### config.mk
export PLATFORM = asap7
export DESIGN_NAME = tl_buf_cfg_flat
export DESIGN_NICKNAME = d
export VERILOG_FILES = /design/src/rtl/tl_buf_cfg_if.sv /design/src/rtl/tl_buf_cfg.sv /design/src/flat_wrapper.sv
export SDC_FILE = /design/constraint.sdc
export NUM_CORES = 1
export LEC_CHECK = 0
export BUFFER_PORTS_ARGS = -buffer_cell BUFx2_ASAP7_75t_R
export CAP_MARGIN = 10
export CORE_MARGIN = 2
export CORE_UTILIZATION = 40
export CORNER = BC
export DETAILED_ROUTE_END_ITERATION = 7
export GPL_TIMING_DRIVEN = 1
export PLACE_DENSITY = 0.6
export SYNTH_ARGS = -nofsm -noshare
export SYNTH_HDL_FRONTEND = slang
export SYNTH_SLANG_ARGS = --single-unit
### constraint.sdc
# times in ps, capacitances in fF
create_clock -name clk_i -period 310 [get_ports clk_i]
set_clock_uncertainty 20 [all_clocks]
set_input_delay 62 -clock clk_i [delete_from_list [all_inputs] [get_ports clk_i]]
set_output_delay 62 -clock clk_i [all_outputs]
set_load 1 [all_outputs]
### src/rtl/tl_buf_cfg_if.sv
// TileLink five-channel bus bundle. Modports are named for the agent they face:
// Master is the view of a block sitting below a master, Slave the view of a block above a slave.
interface TL_BUS #(
    parameter int W = 32
);
    logic         a_valid;
    logic         a_ready;
    logic [W-1:0] a_bits;
    logic         b_valid;
    logic         b_ready;
    logic [W-1:0] b_bits;
    logic         c_valid;
    logic         c_ready;
    logic [W-1:0] c_bits;
    logic         d_valid;
    logic         d_ready;
    logic [W-1:0] d_bits;
    logic         e_valid;
    logic         e_ready;
    logic [W-1:0] e_bits;

    modport Master (
        input  a_valid, a_bits, output a_ready,
        output b_valid, b_bits, input  b_ready,
        input  c_valid, c_bits, output c_ready,
        output d_valid, d_bits, input  d_ready,
        input  e_valid, e_bits, output e_ready
    );

    modport Slave (
        output a_valid, a_bits, input  a_ready,
        input  b_valid, b_bits, output b_ready,
        output c_valid, c_bits, input  c_ready,
        input  d_valid, d_bits, output d_ready,
        output e_valid, e_bits, input  e_ready
    );
endinterface

### src/rtl/tl_buf_cfg.sv
// Per-channel configurable TileLink buffer: bypass, pipe register or N-entry FIFO,
// with a registered idle flag covering every buffered channel.
module tl_buf_chan #(
    parameter int DEPTH = 2,
    parameter int W     = 32
) (
    input  logic         clk_i,
    input  logic         rst_i,
    input  logic         prod_valid,
    input  logic [W-1:0] prod_bits,
    output logic         prod_ready,
    output logic         cons_valid,
    output logic [W-1:0] cons_bits,
    input  logic         cons_ready,
    output logic         busy
);
    if (DEPTH < 0) begin : g_bad_depth
        $fatal(1, "tl_buf_chan: DEPTH must be >= 0");
    end else if (DEPTH == 0) begin : g_bypass
        logic unused_clk_rst;

        assign unused_clk_rst = clk_i ^ rst_i;
        assign cons_valid     = prod_valid;
        assign cons_bits      = prod_bits;
        assign prod_ready     = cons_ready;
        assign busy           = 1'b0;
    end else if (DEPTH == 1) begin : g_pipe
        logic         full;
        logic [W-1:0] data;
        logic         push;
        logic         pop;

        // Ready may look through to the consumer so a full register still sustains 1 beat/cycle.
        assign prod_ready = !full || cons_ready;
        assign push       = prod_valid && prod_ready;
        assign pop        = full && cons_ready;

        // NOTE: state registers use non-blocking assignments so every flop samples pre-edge values.
        always_ff @(posedge clk_i or negedge rst_i) begin
            if (!rst_i) begin
                full <= 1'b0;
                data <= '0;
            end else if (push) begin
                full <= 1'b1;
                data <= prod_bits;
            end else if (pop) begin
                full <= 1'b0;
            end
        end

        assign cons_valid = full;
        assign cons_bits  = data;
        assign busy       = full;
    end else begin : g_fifo
        localparam int PW = (DEPTH > 2) ? $clog2(DEPTH) : 1;
        localparam int CW = $clog2(DEPTH + 1);
        localparam logic [PW-1:0] LAST_PTR = PW'(DEPTH - 1);
        localparam logic [CW-1:0] FULL_CNT = CW'(DEPTH);

        logic [W-1:0]  mem [DEPTH];
        logic [PW-1:0] rptr;
        logic [PW-1:0] wptr;
        logic [CW-1:0] count;
        logic          push;
        logic          pop;

        // Ready decodes only the registered count: no consumer-to-producer combinational path.
        assign prod_ready = (count != FULL_CNT);
        assign cons_valid = (count != '0);
        assign cons_bits  = mem[rptr];
        assign push       = prod_valid && prod_ready;
        assign pop        = cons_valid && cons_ready;
        assign busy       = cons_valid;

        // NOTE: storage is reset too, so nothing from before reset is ever visible on cons_bits.
        always_ff @(posedge clk_i or negedge rst_i) begin
            if (!rst_i) begin
                rptr  <= '0;
                wptr  <= '0;
                count <= '0;
                for (int i = 0; i < DEPTH; i++) begin
                    mem[i] <= '0;
                end
            end else begin
                if (push) begin
                    mem[wptr] <= prod_bits;
                    wptr      <= (wptr == LAST_PTR) ? '0 : wptr + 1'b1;
                end
                if (pop) begin
                    rptr <= (rptr == LAST_PTR) ? '0 : rptr + 1'b1;
                end
                case ({push, pop})
                    2'b10:   count <= count + 1'b1;
                    2'b01:   count <= count - 1'b1;
                    default: count <= count;
                endcase
            end
        end
    end
endmodule

module tl_buf_cfg #(
    parameter int A_DEPTH = 2,
    parameter int B_DEPTH = 2,
    parameter int C_DEPTH = 2,
    parameter int D_DEPTH = 2,
    parameter int E_DEPTH = 1,
    parameter int W       = 32   // must match the W of both connected TL_BUS instances
) (
    input  logic     clk_i,
    input  logic     rst_i,
    TL_BUS.Master    in,
    TL_BUS.Slave     out,
    output logic     idle_o
);
    logic [4:0] busy;

    tl_buf_chan #(.DEPTH(A_DEPTH), .W(W)) u_a (
        .clk_i      (clk_i),
        .rst_i      (rst_i),
        .prod_valid (in.a_valid),
        .prod_bits  (in.a_bits),
        .prod_ready (in.a_ready),
        .cons_valid (out.a_valid),
        .cons_bits  (out.a_bits),
        .cons_ready (out.a_ready),
        .busy       (busy[0])
    );

    // B and D flow upstream: the slave side produces, the master side consumes.
    tl_buf_chan #(.DEPTH(B_DEPTH), .W(W)) u_b (
        .clk_i      (clk_i),
        .rst_i      (rst_i),
        .prod_valid (out.b_valid),
        .prod_bits  (out.b_bits),
        .prod_ready (out.b_ready),
        .cons_valid (in.b_valid),
        .cons_bits  (in.b_bits),
        .cons_ready (in.b_ready),
        .busy       (busy[1])
    );

    tl_buf_chan #(.DEPTH(C_DEPTH), .W(W)) u_c (
        .clk_i      (clk_i),
        .rst_i      (rst_i),
        .prod_valid (in.c_valid),
        .prod_bits  (in.c_bits),
        .prod_ready (in.c_ready),
        .cons_valid (out.c_valid),
        .cons_bits  (out.c_bits),
        .cons_ready (out.c_ready),
        .busy       (busy[2])
    );

    tl_buf_chan #(.DEPTH(D_DEPTH), .W(W)) u_d (
        .clk_i      (clk_i),
        .rst_i      (rst_i),
        .prod_valid (out.d_valid),
        .prod_bits  (out.d_bits),
        .prod_ready (out.d_ready),
        .cons_valid (in.d_valid),
        .cons_bits  (in.d_bits),
        .cons_ready (in.d_ready),
        .busy       (busy[3])
    );

    tl_buf_chan #(.DEPTH(E_DEPTH), .W(W)) u_e (
        .clk_i      (clk_i),
        .rst_i      (rst_i),
        .prod_valid (in.e_valid),
        .prod_bits  (in.e_bits),
        .prod_ready (in.e_ready),
        .cons_valid (out.e_valid),
        .cons_bits  (out.e_bits),
        .cons_ready (out.e_ready),
        .busy       (busy[4])
    );

    // Registered so clock-gating logic sees a glitch-free flag; it lags occupancy by one cycle.
    always_ff @(posedge clk_i or negedge rst_i) begin
        if (!rst_i) begin
            idle_o <= 1'b1;
        end else begin
            idle_o <= ~|busy;
        end
    end
endmodule

### src/flat_wrapper.sv
// flat-port wrapper written by rule: the top's interface ports become plain ports
module tl_buf_cfg_flat 
#(
    parameter int A_DEPTH = 2,
    parameter int B_DEPTH = 2,
    parameter int C_DEPTH = 2,
    parameter int D_DEPTH = 2,
    parameter int E_DEPTH = 1,
    parameter int W       = 32                                                         
)
  (clk_i, rst_i, idle_o, in_a_valid, in_a_bits, in_a_ready, in_b_valid, in_b_bits, in_b_ready, in_c_valid, in_c_bits, in_c_ready, in_d_valid, in_d_bits, in_d_ready, in_e_valid, in_e_bits, in_e_ready, out_a_valid, out_a_bits, out_a_ready, out_b_valid, out_b_bits, out_b_ready, out_c_valid, out_c_bits, out_c_ready, out_d_valid, out_d_bits, out_d_ready, out_e_valid, out_e_bits, out_e_ready);
  TL_BUS #(.W(W)) in_i ();
  TL_BUS #(.W(W)) out_i ();
  input  logic clk_i;
  input  logic rst_i;
  output logic idle_o;
  input wire logic [$bits(in_i.a_valid)-1:0] in_a_valid;
  input wire logic [$bits(in_i.a_bits)-1:0] in_a_bits;
  output wire logic [$bits(in_i.a_ready)-1:0] in_a_ready;
  output wire logic [$bits(in_i.b_valid)-1:0] in_b_valid;
  output wire logic [$bits(in_i.b_bits)-1:0] in_b_bits;
  input wire logic [$bits(in_i.b_ready)-1:0] in_b_ready;
  input wire logic [$bits(in_i.c_valid)-1:0] in_c_valid;
  input wire logic [$bits(in_i.c_bits)-1:0] in_c_bits;
  output wire logic [$bits(in_i.c_ready)-1:0] in_c_ready;
  output wire logic [$bits(in_i.d_valid)-1:0] in_d_valid;
  output wire logic [$bits(in_i.d_bits)-1:0] in_d_bits;
  input wire logic [$bits(in_i.d_ready)-1:0] in_d_ready;
  input wire logic [$bits(in_i.e_valid)-1:0] in_e_valid;
  input wire logic [$bits(in_i.e_bits)-1:0] in_e_bits;
  output wire logic [$bits(in_i.e_ready)-1:0] in_e_ready;
  output wire logic [$bits(out_i.a_valid)-1:0] out_a_valid;
  output wire logic [$bits(out_i.a_bits)-1:0] out_a_bits;
  input wire logic [$bits(out_i.a_ready)-1:0] out_a_ready;
  input wire logic [$bits(out_i.b_valid)-1:0] out_b_valid;
  input wire logic [$bits(out_i.b_bits)-1:0] out_b_bits;
  output wire logic [$bits(out_i.b_ready)-1:0] out_b_ready;
  output wire logic [$bits(out_i.c_valid)-1:0] out_c_valid;
  output wire logic [$bits(out_i.c_bits)-1:0] out_c_bits;
  input wire logic [$bits(out_i.c_ready)-1:0] out_c_ready;
  input wire logic [$bits(out_i.d_valid)-1:0] out_d_valid;
  input wire logic [$bits(out_i.d_bits)-1:0] out_d_bits;
  output wire logic [$bits(out_i.d_ready)-1:0] out_d_ready;
  output wire logic [$bits(out_i.e_valid)-1:0] out_e_valid;
  output wire logic [$bits(out_i.e_bits)-1:0] out_e_bits;
  input wire logic [$bits(out_i.e_ready)-1:0] out_e_ready;
  assign in_i.a_valid = in_a_valid;
  assign in_i.a_bits = in_a_bits;
  assign in_a_ready = in_i.a_ready;
  assign in_b_valid = in_i.b_valid;
  assign in_b_bits = in_i.b_bits;
  assign in_i.b_ready = in_b_ready;
  assign in_i.c_valid = in_c_valid;
  assign in_i.c_bits = in_c_bits;
  assign in_c_ready = in_i.c_ready;
  assign in_d_valid = in_i.d_valid;
  assign in_d_bits = in_i.d_bits;
  assign in_i.d_ready = in_d_ready;
  assign in_i.e_valid = in_e_valid;
  assign in_i.e_bits = in_e_bits;
  assign in_e_ready = in_i.e_ready;
  assign out_a_valid = out_i.a_valid;
  assign out_a_bits = out_i.a_bits;
  assign out_i.a_ready = out_a_ready;
  assign out_i.b_valid = out_b_valid;
  assign out_i.b_bits = out_b_bits;
  assign out_b_ready = out_i.b_ready;
  assign out_c_valid = out_i.c_valid;
  assign out_c_bits = out_i.c_bits;
  assign out_i.c_ready = out_c_ready;
  assign out_i.d_valid = out_d_valid;
  assign out_i.d_bits = out_d_bits;
  assign out_d_ready = out_i.d_ready;
  assign out_e_valid = out_i.e_valid;
  assign out_e_bits = out_i.e_bits;
  assign out_i.e_ready = out_e_ready;
  tl_buf_cfg #(.A_DEPTH(A_DEPTH), .B_DEPTH(B_DEPTH), .C_DEPTH(C_DEPTH), .D_DEPTH(D_DEPTH), .E_DEPTH(E_DEPTH), .W(W)) u_core (.clk_i(clk_i), .rst_i(rst_i), .in(in_i), .out(out_i), .idle_o(idle_o));
endmodule
==> impl_results.md, run 1 <==
* Final Hold Viols at 0
* Starting DRT DRC Count at 372
* Crit share post-route at 98.3%
* Psw at 2.77 mW
* Placed Cells at 2256
* Maximum vdd drop at 0.00689 V
* Sw frac at around a third
* DR vias/cell at 6.18
* Max-cap viol count at 0
* Comb pwr share at 48.4%
* Synth cell types at 26
* CP max FO at 46
* Final design utilization at 53.2%
* Synth Warn # at 1
* PortBufs at roughly 340
* Flops & latches, synth at between 300 and 400
* Slew @ Worst Pin at ~120 ps
* Area delta synth->final at 30.3%
* Die area at 761 µm²
* FILL cells at 2876
* Largest family of logic cells by synthesized area: compound AO/OA/AOI/OAI gates
* Final #Nets at 2603
* Max Clk Rate at 3280 MHz
* Hold Startpoint: out_b_bits[27]
* First-pass GRT wire length at 8130 µm
* Drt total wl at 5280 µm
* Pin count of the biggest net entering global routing at between 60 and 70
* First-pass detailed-route iteration total at 4
* Critical Path Sink Type: output port
* CTS tree: built
* Remaining antenna violation count at 0
* Pwr dens at 27700 nW/µm²
* Worst skew pair latency at between 60 and 70 ps
* Int Pwr at approximately 5.3 mW
* Element type at the critical path start: flop
* Setup Viol. Count Final at 0
* Min cycle time layout at 305 ps
* Core area at 545 µm²
* Vias in the first global route at 15156
* Initial core utilization at 40.8%
* TritonCTS buffer count at 18
* R2R Path Start: u_core.u_c.g_fifo.count[0]$_DFFE_PN0P_
* Final setup TNS at 0 ps
* Minimum hold slack at 3.56 ps
* FP Rows at between 80 and 90
* Post-Syn Area at 223 µm²
* Status: finished clean
* Max Root-Sink Buffers at 3
* Adder-cell share of the synthesized area at 0%
* Final instance area at 290 µm²
* RSZ-0062 raised after global routing: false
* Routed length per instance at about 2.0 µm
* Placer Congestion at 0.543
* Relative slew slack at 63.1%
* Final setup margin at roughly 5.3 ps
* Lkg Pwr at 140 nW
* Worst path required time at 228 ps
* DRC Markers at 0
* Clk sink count at just over 300
* CP Data Arrival Time at 223 ps
* Simple-Gate Fraction of Synth Area at 17.8%
* Critical Path Source: u_core.u_a.g_fifo.rptr$_DFFE_PN0P_
* Cells after Synth at 1494
* Non-Filler Instances at roughly 2600
* Grt ovf at 0
* Die X at about 28 µm
* Seq/Total Area, Yosys at 52.1%
* # IOs at between 300 and 400
* # diodes at 0
* Commonest non-fill, non-tap cell in the layout: BUFx2
* XOR/XNOR Fraction of Synth Area at less than 1%
* Clock Power Share at 14.5%
* Area of the multi-input gates at 86.5 µm²
* Synth Area per Inst at 0.149 µm²
* Clock transition at path regs at approximately 13 ps
* Reg area at approximately 120 µm²
* Post-synthesis compound-gate area fraction at 20.6%
* Share of cells above drive strength 1 at about 48%
* Pre-CTS setup slack at 64.8 ps
* Placed inst area at between 200 and 300 µm²
* Worst hold path type: input pin to flop
* GRT Util Overall at between 8 and 9%
* Worst setup path class: flop to output port
* Commonest cells after routing, fill and taps aside: BUFx2 (670), DFFASRHQNx1 (306), TIEHIx1 (306), NAND2x1 (263), OA21x2 (258)
* Sequential Power Share at between 30% and 40%
* Die height at between 20 and 30 µm
* Clock Tree Root: BUFx8
* Htree depth at 1
* PnR Total Power at 8.05 mW
* Vias at 16172
* HPWL after DPL at 3790 µm
* Max-slew violation count at 0
==> power groups by stage <==
stage	Sequential (mW)	Clock (mW)	Combinational (mW)
2_1_floorplan	2.94	0	3.00
3_3_place_gp	3.02	0	3.77
3_5_place_dp	3.03	0	3.79
4_1_cts	2.98	1.19	3.92
5_1_grt	3.02	1.23	4.11
6_report	2.98	1.17	3.89
==> layer usage <==
layer | vias up | track usage [%] | wire [µm]
M6 | 0 | 0 | 0
M1 | 6246 | - | -
M2 | 8833 | 18.0 | 2000
M5 | 0 | 2.15 | 251
M3 | 874 | 16.1 | 2470
M4 | 219 | 3.08 | 554
M7 | - | 0 | 0
==> logic make-up (layout without fill, tap and decap cells) <==
group	after synthesis	in the layout
AND/OR/NAND/NOR	452	452
AO/OA/AOI/OAI	448	448
flip-flops	306	306
buffers and inverters	283	927
XOR/XNOR	4	4
other	1	306
==> worst paths after layout <==
check                                                               to  depth (start not counted)  slack (ps)
worst min-delay path             u_core.u_b.g_fifo.mem[27]$_DFFE_PN0P_                          3           4
worst min register to register   u_core.u_d.g_fifo.mem[15]$_DFFE_PN0P_                          2          28
worst max-delay path                                    out_a_bits[18]                          4           5
worst max register to register   u_core.u_c.g_fifo.mem[39]$_DFFE_PN0P_                          5          74
min in group asynchronous                      u_core.idle_o$_DFF_PN1_                          4          10
max in group asynchronous       u_core.u_b.g_fifo.count[0]$_DFFE_PN0P_                          5         193
==> repair_timing <==
item / CTS / global route
setup endpoints to repair: 28 / 51
pin swaps: 0 / 2
gates resized for setup: 0 / 10
hold endpoints to repair: 334 / 34
setup buffers: 2 / 0
hold buffers: 302 / 23
cloned: 0 / 0
==> critical path, cell delays in order, from the launching register on <==
cell and delay [ps]:
DFFASRHQNx1 46, BUFx10 24, NAND2x1 24, OA21x2 19, BUFx2 14
==> final cells by class <==
class / count / share of cell area [%]
flip-flops and latches: 306 / 40.0
inverters: 187 / 2.85
repair buffers: 708 / 18.4
well taps: 172 / 1.73
multi-input cells: 904 / 29.8
clock buffers: 29 / 2.47
tie cells: 306 / 4.61
clock inverters: 3 / 0.0754
==> cells in the mapped netlist <==
library cell	n	share of area, %
DFFASRHQNx1	306	52
NAND2x1	269	11
OA21x2	258	12
INVx1	183	3.6
NOR2x1	160	6.3
AO21x2	130	6.0
AO21x1	43	1.7
BUFx2	32	1.0
BUFx3	23	0.90
BUFx6f	19	1.2
BUFx12f	17	2.0
AND2x2	11	0.43
OR3x1	8	0.31
OA211x2	7	0.37
BUFx4f	5	0.26
OAI21x1	5	0.26
AO211x2	4	0.42
XNOR2x2	4	0.29
INVx2	3	0.079
AND2x4	1	0.065
AO32x1	1	0.052
INVx4	1	0.039
NAND2x2	1	0.065
NOR3x1	1	0.072
OR2x2	1	0.039
TIEHIx1	1	0.020
==> flip-flops by register name, summed over array words and instances (netlist names), 2 cells and up <==
register	cells
u_core.u_a.g_fifo.mem	64
u_core.u_b.g_fifo.mem	64
u_core.u_c.g_fifo.mem	64
u_core.u_d.g_fifo.mem	64
u_core.u_e.cons_bits	32
u_core.u_a.g_fifo.count	2
u_core.u_b.g_fifo.count	2
u_core.u_c.g_fifo.count	2
u_core.u_d.g_fifo.count	2
Power figures use the tool's default switching activity.
==> run 2: changes to the inputs <==
Settings changed: RECOVER_POWER set to 25.
==> run 2 against run 1 <==
Net effect: combinational power barely moved; sequential power about the same; total power about the same.
==> impl_results.md, run 2 (same netlist as run 1, synthesis figures left out) <==
* GRT Util Overall at 8.04% (unchanged)
* Routed length per instance at 2.02 µm (about the same)
* Worst skew pair latency at 69 ps (about the same)
* PortBufs at 342 (unchanged)
* Clock transition at path regs at 13 ps (about the same)
* Worst setup path class: flop to output port (unchanged)
* Lkg Pwr at 140 nW (about the same)
* First-pass GRT wire length at 8130 µm (unchanged)
* Die height at 27.6 µm (unchanged)
* Routed length on M4 at 559 µm (was 554 µm)
* # IOs at 343 (unchanged)
* Die area at 761 µm² (unchanged)
* Initial core utilization at 40.8% (unchanged)
* Core area at 545 µm² (unchanged)
* Worst path required time at 228 ps (about the same)
* DRC Markers at 0 (unchanged)
* Max Root-Sink Buffers at 3 (unchanged)
* Top sig layer: M5 (unchanged)
* Non-Filler Instances at 2615 (unchanged)
* Grt ovf at 0 (unchanged)
* CTS tree: built (unchanged)
* Setup Viol. Count Final at 0 (unchanged)
* Pwr dens at 27800 nW/µm² (was 27700 nW/µm²)
* Pin count of the biggest net entering global routing at 66 (unchanged)
* CP max FO at 46 (unchanged)
* Htree depth at 1 (unchanged)
* Final Hold Viols at 0 (unchanged)
* Relative slew slack at 53.0% (was 63.1%)
* HPWL after DPL at 3790 µm (unchanged)
* Critical Path Sink Type: output port (unchanged)
* Slew @ Worst Pin at 150 ps (was 118 ps)
* Commonest non-fill, non-tap cell in the layout: BUFx2 (unchanged)
* Wl on M2 at 2000 µm (about the same)
* Starting DRT DRC Count at 366 (was 372)
* Max-cap viol count at 0 (unchanged)
* Worst hold path type: input pin to flop (unchanged)
* Placer Congestion at 0.543 (unchanged)
* Final #Nets at 2603 (unchanged)
* Share of cells above drive strength 1 at 47.8% (unchanged)
* Area of the multi-input gates at 86.5 µm² (unchanged)
* First-pass detailed-route iteration total at 4 (unchanged)
* Crit share post-route at 98.3% (about the same)
* Vias at 16154 (was 16172)
* Clock Tree Root: BUFx8 (unchanged)
* Placed Cells at 2256 (unchanged)
* Reg area at 116 µm² (unchanged)
* Vias in the first global route at 15156 (unchanged)
* Max-slew violation count at 0 (unchanged)
* Final setup TNS at 0 ps (unchanged)
* Maximum vdd drop at 0.00688 V (was 0.00689 V)
* FP Rows at 86 (unchanged)
* CP Data Arrival Time at 223 ps (about the same)
* RSZ-0062 raised after global routing: false (unchanged)
* Max Clk Rate at 3280 MHz (about the same)
* Final design utilization at 53.1% (was 53.2%)
* # diodes at 0 (unchanged)
* Min cycle time layout at 305 ps (about the same)
* TritonCTS buffer count at 18 (unchanged)
* Status: finished clean (unchanged)
* Commonest cells after routing, fill and taps aside: BUFx2 (679), DFFASRHQNx1 (306), TIEHIx1 (306), NAND2x1 (263), OA21x2 (258) (was BUFx2 (670), DFFASRHQNx1 (306), TIEHIx1 (306), NAND2x1 (263), OA21x2 (258))
* FILL cells at 2874 (was 2876)
* Drt total wl at 5280 µm (about the same)
* Die X at 27.6 µm (unchanged)
* M3 wire len at 2470 µm (about the same)
* Placed inst area at 258 µm² (unchanged)
* DR vias/cell at 6.18 (about the same)
* Area delta synth->final at 30.2% (was 30.3%)
* Clk sink count at 306 (unchanged)
* Remaining antenna violation count at 0 (unchanged)
* Final instance area at 290 µm² (about the same)
* Element type at the critical path start: flop (unchanged)
[run 2: cell types whose count changed in the layout (fill, tap and decap cells not counted)]
cell / before / now
BUFx2: 670 / 679
BUFx6f: 18 / 15
BUFx3: 22 / 16
[run 2: path summary, 6_finish.rpt]
| check | startpoint | end | depth (start not counted) | slack (ps) |
|---|---|---|---|---|
| max in group asynchronous | rst_i | u_core.u_d.g_fifo.wptr$_DFFE_PN0P_ | 5 | 160 |
| min in group asynchronous | rst_i | u_core.idle_o$_DFF_PN1_ | 4 | 19 |
| worst min-delay path | out_b_bits[27] | u_core.u_b.g_fifo.mem[27]$_DFFE_PN0P_ | 3 | 4 |
| worst max-delay path | u_core.u_a.g_fifo.rptr$_DFFE_PN0P_ | out_a_bits[18] | 4 | 5 |
| worst min register to register | u_core.u_d.g_fifo.mem[15]$_DFFE_PN0P_ | u_core.u_d.g_fifo.mem[15]$_DFFE_PN0P_ | 2 | 28 |
| worst max register to register | u_core.u_c.g_fifo.count[0]$_DFFE_PN0P_ | u_core.u_c.g_fifo.mem[39]$_DFFE_PN0P_ | 5 | 74 |
[run 2: area by class of cell]
class | count | share of cell area (%)
flip-flops and latches | 306 | 40.0
multi-input cells | 904 | 29.9
repair buffers | 708 | 18.4
tie cells | 306 | 4.62
inverters | 187 | 2.85
clock buffers | 29 | 2.48
well taps | 172 | 1.73
clock inverters | 3 | 0.0755
[run 2: repair_timing]
item,4_1_cts,5_1_grt
pin swaps,0,2
setup endpoints to repair,28,51
endpoints found under the hold margin,334,34
hold buffers,302,23
setup buffers,2,0
resized for setup,0,10
[run 2: critical path, cell delays in order, from the launching register on]
cell and delay, ps:
DFFASRHQNx1 46, BUFx10 24, NAND2x1 24, OA21x2 19
BUFx2 14
[run 2: per-layer routing]
layer  GRT usage [%]  vias to the layer above
M1                 -                     6246
M2              18.0                     8804
M3              16.1                      885
M4              3.08                      219
M5              2.15                        0
M6                 0                        0
M7                 0                        -
[run 2: report_power, final]
part	internal, mW	leakage (nW)	switching (mW)	total [mW]
sequential	2.43	36.2	0.559	2.99
clock	0.644	7.14	0.525	1.17
combinational	2.21	96.8	1.68	3.89
[run 2: per-stage QoR]
step | setup WS (ps) | power (mW) | hold WS, ps
after floorplan | 103 | 5.94 | 16.2
after global placement | 65.7 | 6.79 | 27.6
after detailed placement | 64.8 | 6.82 | 27.6
after CTS | 6.46 | 8.09 | 0.0242
after global routing | 0.0578 | 8.36 | 0.0790
final | 5.34 | 8.04 | 3.59
==> run 3: changes to the inputs <==
--- a/constraint.sdc
+++ b/constraint.sdc
@@ -5,2 +5,2 @@
 set_output_delay 62 -clock clk_i [all_outputs]
-set_load 1 [all_outputs]
+set_load 10 [all_outputs]
==> run 3 against run 2 <==
Net effect: clock power is essentially flat; final cell count grew 0.15%; non-clock buffer count grew 5; critical path depth grew 1; sequential cell count is the same; hold slack lost 1.9 ps; register-to-register slack gained 5 ps; total power grew 22%; combinational power grew 46%; clock-buffer cell count shrank 4; die area is the same; wire length grew 0.30%; largest cell class unchanged.
==> impl_results.md, run 3 (same netlist as run 1, synthesis figures left out) <==
* Status: finished clean (unchanged)
* Lkg Pwr at 140 nW (about the same)
* Die height at 27.6 µm (unchanged)
* Pwr dens at 33800 nW/µm² (was 27800 nW/µm²)
* Pre-CTS setup slack at 53.6 ps (was 64.8 ps)
* Worst hold path type: input pin to flop (unchanged)
* Final setup margin at 7.29 ps (was 5.34 ps)
* Area delta synth->final at 30.4% (was 30.2%)
* Placed Cells at 2258 (was 2256)
* Max Root-Sink Buffers at 3 (unchanged)
* # IOs at 343 (unchanged)
* Relative slew slack at 34.7% (was 53.0%)
* Share of cells above drive strength 1 at 47.6% (was 47.8%)
* Grt ovf at 0 (unchanged)
* Minimum hold slack at 1.65 ps (was 3.59 ps)
* HPWL after DPL at 3850 µm (was 3790 µm)
* Final #Nets at 2608 (was 2603)
* GRT Util Overall at 8.15% (was 8.04%)
* First-pass GRT wire length at 8220 µm (was 8130 µm)
* Pin count of the biggest net entering global routing at 65 (was 66)
* WP buf/inv at 3 (was 2)
* Worst setup path class: flop to output port (unchanged)
* CP Cell Sequence: BUFx6f -> BUFx6f -> NAND2x1 -> OA21x2 -> BUFx2 (was BUFx10 -> NAND2x1 -> OA21x2 -> BUFx2)
* Placer Congestion at 0.562 (was 0.543)
* Clock transition at path regs at 15 ps (was 13 ps)
* Htree depth at 1 (unchanged)
* Starting DRT DRC Count at 436 (was 366)
* Wl on M2 at 2020 µm (was 2000 µm)
* Maximum vdd drop at 0.00807 V (was 0.00688 V)
* Critical Path Sink Type: output port (unchanged)
* Core area at 545 µm² (unchanged)
* Commonest non-fill, non-tap cell in the layout: BUFx2 (unchanged)
* First-pass detailed-route iteration total at 3 (was 4)
* Max-cap viol count at 0 (unchanged)
* Die area at 761 µm² (unchanged)
* Routed length per instance at 2.02 µm (about the same)
* DRC Markers at 0 (unchanged)
* M3 wire len at 2470 µm (about the same)
* Max Clk Rate at 3300 MHz (was 3280 MHz)
* FP Rows at 86 (unchanged)
* DR vias/cell at 6.22 (was 6.18)
* Slew @ Worst Pin at 209 ps (was 150 ps)
* FILL cells at 2849 (was 2874)
* Commonest cells after routing, fill and taps aside: BUFx2 (674), DFFASRHQNx1 (306), TIEHIx1 (306), NAND2x1 (269), OA21x2 (258) (was BUFx2 (679), DFFASRHQNx1 (306), TIEHIx1 (306), NAND2x1 (263), OA21x2 (258))
* Routed length on M4 at 545 µm (was 559 µm)
* Setup Viol. Count Final at 0 (unchanged)
* Element type at the critical path start: flop (unchanged)
* Crit share post-route at 97.6% (was 98.3%)
* PnR Total Power at 9.81 mW (was 8.04 mW)
* CTS tree: built (unchanged)
* Min cycle time layout at 303 ps (was 305 ps)
* Vias at 16292 (was 16154)
* RSZ-0062 raised after global routing: true (was false)
* CP max FO at 25 (was 46)
* Crit-path slowest cell: DFFASRHQNx1 (unchanged)
* Vias in the first global route at 15242 (was 15156)
* Non-Filler Instances at 2619 (was 2615)
* Remaining antenna violation count at 0 (unchanged)
* TritonCTS buffer count at 18 (unchanged)
* Drt total wl at 5290 µm (was 5280 µm)
* CP delay by family, top: buffers and inverters (was flip-flops)
* Die X at 27.6 µm (unchanged)
* Clk sink count at 306 (unchanged)
* Max-slew violation count at 0 (unchanged)
* Final Hold Viols at 0 (unchanged)
* Worst path required time at 228 ps (about the same)
* Worst skew pair latency at 67 ps (was 69 ps)
* Slowest cell delay on critical path at 46 ps (about the same)
* CP Data Arrival Time at 221 ps (was 223 ps)
* Initial core utilization at 40.8% (unchanged)
* CP most frequent cell: BUFx6f
* # diodes at 0 (unchanged)
* PortBufs at 342 (unchanged)
* Clock Tree Root: BUFx8 (unchanged)
run 3: worst register-to-register path: stages (launching register included):
cell and delay, ps:
DFFASRHQNx1 65, INVx4 11, OA211x2 51, BUFx6f 40, NOR2x1 16, AO21x2 14
run 3: metal layers:
metal / GRT usage [%] / share of wire [%]
M2: 18.5 / 38
M3: 16.1 / 47
M4: 3.26 / 10
M5: 2.16 / 4.9
M6: 0 / 0
M7: 0 / 0
run 3: worst paths after layout:
path	start	endpoint	slack, ps	cells after the start
worst max-delay path	u_core.u_a.g_fifo.rptr$_DFFE_PN0P_	out_a_bits[8]	7	5
min in group asynchronous	rst_i	u_core.u_b.g_fifo.mem[52]$_DFFE_PN0P_	26	3
max in group asynchronous	rst_i	u_core.idle_o$_DFF_PN1_	145	3
worst min register to register	u_core.u_a.g_fifo.mem[2]$_DFFE_PN0P_	u_core.u_a.g_fifo.mem[2]$_DFFE_PN0P_	28	2
worst max register to register	u_core.u_c.g_fifo.count[0]$_DFFE_PN0P_	u_core.u_c.g_fifo.mem[40]$_DFFE_PN0P_	79	5
worst min-delay path	in_a_bits[19]	u_core.u_a.g_fifo.mem[19]$_DFFE_PN0P_	2	3
run 3: repair_timing:
action / CTS / global route
setup endpoints to repair: 59 / 32
hold buffers: 313 / 13
gates resized for setup: 0 / 11
gates cloned: 0 / 0
setup buffers: 4 / 0
hold endpoints to repair: 318 / 16
run 3: final cells by class:
type                       instances  area [µm²]  area share, %
clock buffer                      25        6.78           2.34
clock inverter                     6       0.758          0.261
inverter                         187        8.27           2.85
multi-input combinational        904        86.2           29.7
sequential                       306         116           40.0
tap                              172        5.02           1.73
tie                              306        13.4           4.61
timing repair buffer             713        53.9           18.6
run 3: through the flow:
step / instance area (µm²) / TNS (ps) / util (%)
3_3_place_gp: 259 / 0 / 47.4
2_1_floorplan: 236 / 0 / -
5_1_grt: 290 / -0.00802 / 53.2
4_1_cts: 290 / 0 / 53.1
6_report: 290 / 0 / 53.2
3_5_place_dp: 259 / 0 / 47.4
run 3: where the power goes:
part	leakage [nW]	internal [mW]	switching, mW
Combinational	96.9	2.26	3.40
Clock	7.12	0.625	0.541
Sequential	36.2	2.43	0.559
